==> config.mk <==
export PLATFORM = ihp-sg13g2
export DESIGN_NAME = serial_subtractor
export DESIGN_NICKNAME = d
export VERILOG_FILES = /design/src/rtl/serial_subtractor.sv
export SDC_FILE = /design/constraint.sdc
export NUM_CORES = 1
export LEC_CHECK = 0
export BUFFER_PORTS_ARGS = -buffer_cell sg13g2_buf_4
export CAP_MARGIN = 30
export CORE_MARGIN = 20
export CORE_UTILIZATION = 35
export CTS_BUF_LIST = sg13g2_buf_2
export CTS_CLUSTER_SIZE = 7
export DETAILED_ROUTE_END_ITERATION = 12
export SLEW_MARGIN = 0
export SYNTH_ARGS = -nofsm -noshare
export SYNTH_HDL_FRONTEND = slang
export SYNTH_SLANG_ARGS = --single-unit
==> constraint.sdc <==
create_clock -name clk -period 1.1 [get_ports clk]
set_input_delay 0.11 -clock clk [delete_from_list [all_inputs] [get_ports clk]]
set_output_delay 0.11 -clock clk [all_outputs]
set_load 0.005 [all_outputs]
==> src/rtl/serial_subtractor.sv <==
// -----------------------------------------------------------------------------
// serial_subtractor
//
// Bit-serial unsigned subtractor. It computes data_x - data_y one bit per
// clock, LSB first, and keeps the borrow in a register. An operation takes
// WIDTH busy cycles, followed by one cycle with done high. The next start can
// be accepted on the edge after that, which gives one operation every
// WIDTH+2 cycles.
//
// Parameters
//   WIDTH  operand and result width in bits (>= 2)
//   CNT_W  bit-counter width; 2**CNT_W must exceed WIDTH
//
// Ports
//   clk         in   rising-edge clock
//   rst         in   synchronous, active-high reset (wins over everything)
//   start       in   request a new subtraction; sampled only in IDLE
//   data_x      in   minuend, unsigned; captured when start is accepted
//   data_y      in   subtrahend, unsigned; captured when start is accepted
//   busy        out  high while bits are being shifted (SHIFT state)
//   done        out  one-cycle pulse; result valid
//   dataOut     out  (data_x - data_y) mod 2**WIDTH; held until next done
//   borrow_out  out  1 when data_x < data_y; held together with dataOut
// -----------------------------------------------------------------------------
module serial_subtractor #(
  parameter int WIDTH = 8,
  parameter int CNT_W = 4
) (
  input  logic             clk,
  input  logic             rst,
  input  logic             start,
  input  logic [WIDTH-1:0] data_x,
  input  logic [WIDTH-1:0] data_y,
  output logic             busy,
  output logic             done,
  output logic [WIDTH-1:0] dataOut,
  output logic             borrow_out
);

  typedef enum logic [1:0] {
    S_IDLE  = 2'd0,
    S_SHIFT = 2'd1,
    S_DONE  = 2'd2
  } state_t;

  // Counter value seen on the edge that handles the MSB.
  localparam logic [CNT_W-1:0] LAST_CNT = CNT_W'(WIDTH - 1);

  state_t             r_state;
  state_t             w_state_nxt;
  logic               r_busy;
  logic               w_busy_nxt;
  logic               r_done;
  logic               w_done_nxt;

  logic [WIDTH-1:0]   r_x_sr;
  logic [WIDTH-1:0]   r_y_sr;
  logic [WIDTH-1:0]   r_r_sr;
  logic               r_b;
  logic [CNT_W-1:0]   r_cnt;
  logic [WIDTH-1:0]   r_dout;
  logic               r_bout;

  logic               w_accept;
  logic               w_shift;
  logic               w_last;
  logic               w_diff_bit;
  logic               w_borrow_nxt;
  logic [WIDTH-1:0]   w_r_sr_nxt;

  // Full-subtractor cell: difference bit and outgoing borrow.
  function automatic logic diff_bit(input logic x, input logic y, input logic b);
    return x ^ y ^ b;
  endfunction

  function automatic logic borrow_bit(input logic x, input logic y, input logic b);
    return (~x & y) | (~(x ^ y) & b);
  endfunction

  assign w_accept     = (r_state == S_IDLE) && start;
  assign w_shift      = (r_state == S_SHIFT);
  assign w_last       = w_shift && (r_cnt == LAST_CNT);
  assign w_diff_bit   = diff_bit(r_x_sr[0], r_y_sr[0], r_b);
  assign w_borrow_nxt = borrow_bit(r_x_sr[0], r_y_sr[0], r_b);
  // New difference bits enter at the MSB, so after WIDTH shifts the LSB
  // computed first has reached bit 0.
  assign w_r_sr_nxt   = {w_diff_bit, r_r_sr[WIDTH-1:1]};

  // ---- control: state register ----
  always_ff @(posedge clk) begin
    if (rst) begin
      r_state <= S_IDLE;
      r_busy  <= 1'b0;
      r_done  <= 1'b0;
    end else begin
      r_state <= w_state_nxt;
      r_busy  <= w_busy_nxt;
      r_done  <= w_done_nxt;
    end
  end

  // ---- control: next state and next registered outputs ----
  always_comb begin
    w_state_nxt = r_state;
    w_busy_nxt  = r_busy;
    w_done_nxt  = 1'b0;
    unique case (r_state)
      S_IDLE: begin
        w_busy_nxt = 1'b0;
        if (start) begin
          w_state_nxt = S_SHIFT;
          w_busy_nxt  = 1'b1;
        end
      end
      S_SHIFT: begin
        w_busy_nxt = 1'b1;
        if (r_cnt == LAST_CNT) begin
          w_state_nxt = S_DONE;
          w_busy_nxt  = 1'b0;
          w_done_nxt  = 1'b1;
        end
      end
      S_DONE: begin
        w_state_nxt = S_IDLE;
        w_busy_nxt  = 1'b0;
      end
      default: begin
        w_state_nxt = S_IDLE;
        w_busy_nxt  = 1'b0;
      end
    endcase
  end

  // ---- datapath: shift registers, borrow, counter and result ----
  // Reset clears the datapath too, so an aborted operation never leaks a
  // partial result onto dataOut.
  always_ff @(posedge clk) begin
    if (rst) begin
      r_x_sr <= '0;
      r_y_sr <= '0;
      r_r_sr <= '0;
      r_b    <= 1'b0;
      r_cnt  <= '0;
      r_dout <= '0;
      r_bout <= 1'b0;
    end else if (w_accept) begin
      r_x_sr <= data_x;
      r_y_sr <= data_y;
      r_r_sr <= '0;
      r_b    <= 1'b0;
      r_cnt  <= '0;
    end else if (w_shift) begin
      r_x_sr <= {1'b0, r_x_sr[WIDTH-1:1]};
      r_y_sr <= {1'b0, r_y_sr[WIDTH-1:1]};
      r_r_sr <= w_r_sr_nxt;
      r_b    <= w_borrow_nxt;
      r_cnt  <= r_cnt + 1'b1;
      if (w_last) begin
        r_dout <= w_r_sr_nxt;
        r_bout <= w_borrow_nxt;
      end
    end
  end

  // ---- outputs ----
  assign busy       = r_busy;
  assign done       = r_done;
  assign dataOut    = r_dout;
  assign borrow_out = r_bout;

endmodule
==> results.yml, run 1 <==
layout:
  final_util_pct: 46.3
  design_area_um2: 4390
  fillers: 581
  diodes: 0
  multi_input_area_um2: 1350
  seqCellArea_um2: 2010
  fin_cells: 297
  num-nets-final: 311
  drive_gt1_share_pct: 16.8
  syn2layout_area_growth_pct: 24.0
floorplan:
  die_h_um: 141
  num_io_pins: 30
  start_util_pct: 37.4
  die_area_um2: 19800
  coreArea_um2: 9480
  fp-row-count: 25
  die_w_um: 141
  n_tap_cell: 0
global_routing:
  grt_overflow_total: 0
  antenna_found_initial: 0
  grt_pass1_wl_um: 9130
  grt_max_degree: 9
  grt_use_total_pct: 4.25
  grt_pass1_vias: 1554
sta:
  finalSetupTns_ns: 0
  rsz0062_at_grt: "false"
  hold_slack_ns: 0.0400
  clock-skew-final_ns: 0.00570
  slew_headroom_pct: 90.9
  setup_viol: 0
  drv_fanout: 0
  hold_viol: 0
  finalMaxSlewViolations: 0
  layout_worst_path_cycle_share_pct: 90.6
  fin_ws_ns: 0.104
  period_needed_ns: 0.996
  tightest_slew_ns: 0.228
  fmax_mhz: 1000
power:
  cell_internal_pwr_mw: 2.36
  p_clk_share_pct: 17.8
  p_leak_nw: 335
  switching_power_mw: 0.482
  switching_share_pct: 16.9
  ir_drop_mv: 4.99
  power_density_nw_per_um2: 648
  power_frac_comb_pct: 8.2
  seq_power_share_pct: 74.0
  total_power_mw: 2.85
synthesis:
  avgSynthCellArea_um2: 17.4
  synth_cells: 204
  post-synth-top-count-cell: "dfrbpq_1"
  synth.cell_area_um2: 3540
  ys_dominant_reg_cell: "dfrbpq_1"
  synth_cell_types: 24
  synthTopCellsByCount: "dfrbpq_1 (41), nand2_1 (34), a21oi_1 (33)"
  synth_top_area_cell: "dfrbpq_1"
  yosysSeqAreaShare_pct: 56.7
  ys_seq_elements: 41
  yosys.area.top_type_share_pct: 56.7
  ys_top_cells_by_area: "dfrbpq_1 (57%), a21oi_1 (8.5%), o21ai_1 (7.7%)"
  yosys_warnings: 1
placed_design:
  dp.cells: 280
  io_buffers: 29
  place_area_um2: 4250
  gp_congestion: 0.463
  pre_cts_ws_ns: 0.119
  dp_hpwl_um: 4440
drt:
  dr.pass1.iters: 4
  wl_per_cell_um: 19.1
  drt_iter0_drc: 104
  vias: 1505
  wirelength_um: 5690
  ant_nets: 0
  vias_per_cell: 5.07
  route.detailed.drc: 0
critical_path:
  cp_cell_sequence: "nor2_1, nor2_1, buf_1, buf_1, o21ai_1, a21oi_1"
  path_class: "reg -> reg"
  crit_path_top_delay_cell: "dfrbpq_1"
  r2r-start: "r_state[0]$_SDFFE_PP0P_"
  crit_path_max_fanout: 8
  critPathLaunch: "r_state[0]$_SDFFE_PP0P_"
  end_kind: "flop"
  cp_data_required_time_ns: 1.24
  slowest_delay_ns: 0.24
  start_kind: "flop"
  cp.arrival_ns: 1.13
cts:
  clkSlewWorstSetupHoldPaths_ns: 0.07
  cts_buffers: 9
  root_buffer: "buf_2"
  numClockSinks: 41
  cts_tree: "built"
  clk_latency_ns: 0.25
  post_cts_resized: 0
  htree_levels: 3
  max-clock-path-buffers: 2
min_path:
  hp-start: "data_x[7]"
  hp-class: "in -> reg"
outcome:
  status: "complete, no violations"
run:
  maxCapViolCount: 0
==> critical path: cells and delay by family (launching register included) <==
kind	cells	cell delay (ns)
AND/OR/NAND/NOR	2	0.17
flip-flops	1	0.24
buffers and inverters	2	0.34
AO/OA/AOI/OAI	2	0.14
==> power by group through the flow <==
stage | combinational [mW] | sequential [mW] | clock [mW]
2_1_floorplan | 0.166 | 2.14 | 0
5_1_grt | 0.265 | 2.11 | 0.577
3_3_place_gp | 0.225 | 2.14 | 0
4_1_cts | 0.233 | 2.10 | 0.527
6_report | 0.232 | 2.11 | 0.507
3_5_place_dp | 0.229 | 2.14 | 0
==> per-layer routing <==
metal   vias up  wire, um  GRT usage [%]
Metal1      865         -              -
Metal2      630      3330           11.4
Metal3       10      2320           6.26
Metal4        0        31              0
Metal5        -         0              0
==> timing repair <==
item	CTS	global route
endpoints found under the hold margin	4	0
hold buffers	1	0
setup buffers	0	0
==> flip-flops by register name, indices dropped and copies added, names as in the netlist, 2 cells and up <==
register  flops
r_y_sr        8
r_cnt         4
r_x_sr        8
r_r_sr        7
r_state       2
dataOut       8
==> cell type report <==
type	count	share of cell area [%]
Clock buffer	9	1.86
Sequential cell	41	45.7
Timing Repair Buffer	52	13.8
Clock inverter	7	0.868
Inverter	2	0.248
Multi-Input combinational cell	145	30.7
Tie cell	41	6.78
==> path summary, 6_finish.rpt <==
check / to / slack, ns / cells past startpoint
setup / recovery: r_y_sr[3]$_SDFFE_PP0P_ / 0.10 / 6
hold / removal: r_x_sr[7]$_SDFFE_PP0P_ / 0.04 / 3
hold reg to reg: dataOut[0]$_SDFFE_PP0P_ / 0.31 / 2
setup reg to reg: r_y_sr[3]$_SDFFE_PP0P_ / 0.10 / 6
==> placed cells by master, fill, tap and decap left out, types with 2 or more instances in the layout <==
cell type	n
nor2b_1	2
xor2_1	2
o21ai_1	30
tiehi	41
nand2_1	34
buf_1	17
nand3_1	3
buf_4	29
nor3_2	2
buf_2	14
a21oi_1	33
a22oi_1	3
dfrbpq_1	41
inv_1	9
nor2_1	11
or2_2	2
nand3b_1	14
and2_1	2
xnor2_1	3
==> kinds of logic after synthesis <==
group,after synthesis,share of synthesized area (%)
AOI/OAI and AO/OA,66,17.1
xor gates and xnor gates,5,2.05
buffers and inverters,17,5.02
DFF,41,56.7
other,1,0.205
and+or+nand+nor,74,19.0
Note: power is estimated with default switching activity, not from simulation.
==> run 2: changes to the inputs <==
CORE_MARGIN = default   (was 20)
RECOVER_POWER = 50   (was default)
==> results.yml, run 2 (synthesized netlist as in run 1, its figures left out) <==
critical_path:
  cp_data_required_time_ns: 1.23
  crit_path_max_fanout: 7
  start_kind: "flop"
  ff2ff_setup_slack_ns: 0.13
  critPathLaunch: "r_cnt[0]$_SDFFE_PP0P_"
  r2r-start: "r_cnt[0]$_SDFFE_PP0P_"
  timing.rr.end: "dataOut[4]$_SDFFE_PP0P_"
  cp.arrival_ns: 1.11
  ff2ff_path_depth: 5
  end_kind: "flop"
  path_class: "reg -> reg"
global_routing:
  grt_max_degree: 9
  antenna_found_initial: 0
  grt_pass1_wl_um: 9220
  grt_overflow_total: 0
  grt_use_total_pct: 4.50
  grt_pass1_vias: 1586
floorplan:
  num_io_pins: 30
  die_h_um: 136
  die_w_um: 136
  n_tap_cell: 0
  start_util_pct: 35.9
  fp-row-count: 26
  die_area_um2: 18400
  coreArea_um2: 9860
cts:
  clkSlewWorstSetupHoldPaths_ns: 0.06
  post_cts_resized: 0
  max-clock-path-buffers: 2
  cts_setup_buffers: 0
  htree_levels: 3
  cts-hold-fix-buffers: 0
  clk_latency_ns: 0.25
  cts_tree: "built"
  cts_buffers: 9
  numClockSinks: 41
  root_buffer: "buf_2"
min_path:
  min_to: "r_y_sr[7]$_SDFFE_PP0P_"
  whs_path_depth: 3
  hp-start: "data_y[7]"
  hp-class: "in -> reg"
drt:
  wl_per_cell_um: 18.9
  vias: 1517
  ant_nets: 0
  vias_per_cell: 5.16
  wirelength_um: 5550
  route.detailed.drc: 0
  drt_iter0_drc: 65
  dr.pass1.iters: 4
sta:
  slew_headroom_pct: 89.8
  finalMaxSlewViolations: 0
  period_needed_ns: 0.972
  layout_worst_path_cycle_share_pct: 88.4
  hold_viol: 0
  hold_slack_ns: 0.0455
  tightest_slew_ns: 0.256
  clock-skew-final_ns: 0.00693
  finalSetupTns_ns: 0
  setup_viol: 0
  fmax_mhz: 1030
  rsz0062_at_grt: "false"
  drv_fanout: 0
power:
  p_leak_nw: 357
  ir_drop_mv: 4.21
  power_density_nw_per_um2: 650
layout:
  multi_input_area_um2: 1350
  num-nets-final: 308
  layout_common_cells: "dfrbpq_1 (41), tiehi (41), nand2_1 (34)"
  seqCellArea_um2: 2010
  diodes: 0
  fillers: 611
  drive_gt1_share_pct: 13.3
  syn2layout_area_growth_pct: 23.9
placed_design:
  io_buffers: 29
  gp_congestion: 0.451
  dp_hpwl_um: 4300
outcome:
  status: "complete, no violations"
run:
  maxCapViolCount: 0
[run 2: cell types whose count changed in the layout (fill, tap and decap cells not counted)]
cell,before,now
buf_1,17,14
buf_2,14,12
buf_4,29,19
buf_8,0,1
dlygate4sd2_1,0,11
[run 2: report_power, final]
part | internal (mW) | switching [mW] | total, mW
registers | 2.08 | 0.0286 | 2.11
clock network | 0.181 | 0.332 | 0.513
logic | 0.107 | 0.128 | 0.234
total | 2.36 | 0.488 | 2.85
[run 2: worst max-delay path by stage]
stage	end	cells after the start
5_1_grt	dataOut[4]$_SDFFE_PP0P_	5
6_report	dataOut[4]$_SDFFE_PP0P_	5
4_1_cts	dataOut[4]$_SDFFE_PP0P_	5
3_3_place_gp	dataOut[5]$_SDFFE_PP0P_	5
2_1_floorplan	borrow_out$_SDFFE_PP0P_	5
3_5_place_dp	dataOut[4]$_SDFFE_PP0P_	5
[run 2: metal layers]
| metal | wire [um] | vias to the layer above | GRT usage, % |
|---|---|---|---|
| Metal1 | - | 863 | - |
| Metal2 | 3210 | 641 | 11.9 |
| Metal3 | 2270 | 13 | 6.75 |
| Metal4 | 77 | 0 | 0 |
| Metal5 | 0 | - | 0 |
[run 2: metrics by stage]
stage	cells	cell area (um2)	total power, mW	util, %	setup slack, ns
finish	294	4390	2.85	44.5	0.128
global route	294	4390	2.97	44.5	0.00586
CTS	293	4370	2.87	44.4	0.113
detailed placement	277	4250	2.38	43.1	0.125
global placement	277	4250	2.37	43.1	0.170
floorplan	244	3830	2.30	-	0.208
[run 2: cell type report]
class | instances | area share, %
sequential | 41 | 45.8
multi-input combinational | 145 | 30.7
timing repair buffer | 49 | 13.8
tie | 41 | 6.78
clock buffer | 9 | 1.86
clock inverter | 7 | 0.868
inverter | 2 | 0.248
[run 2: worst max-delay path, cell delays in order (launching register included)]
cell and delay (ns):
dfrbpq_1 0.23, nand3_1 0.16, or3_2 0.24, buf_2 0.12, nand2_1 0.05, a21oi_1 0.06
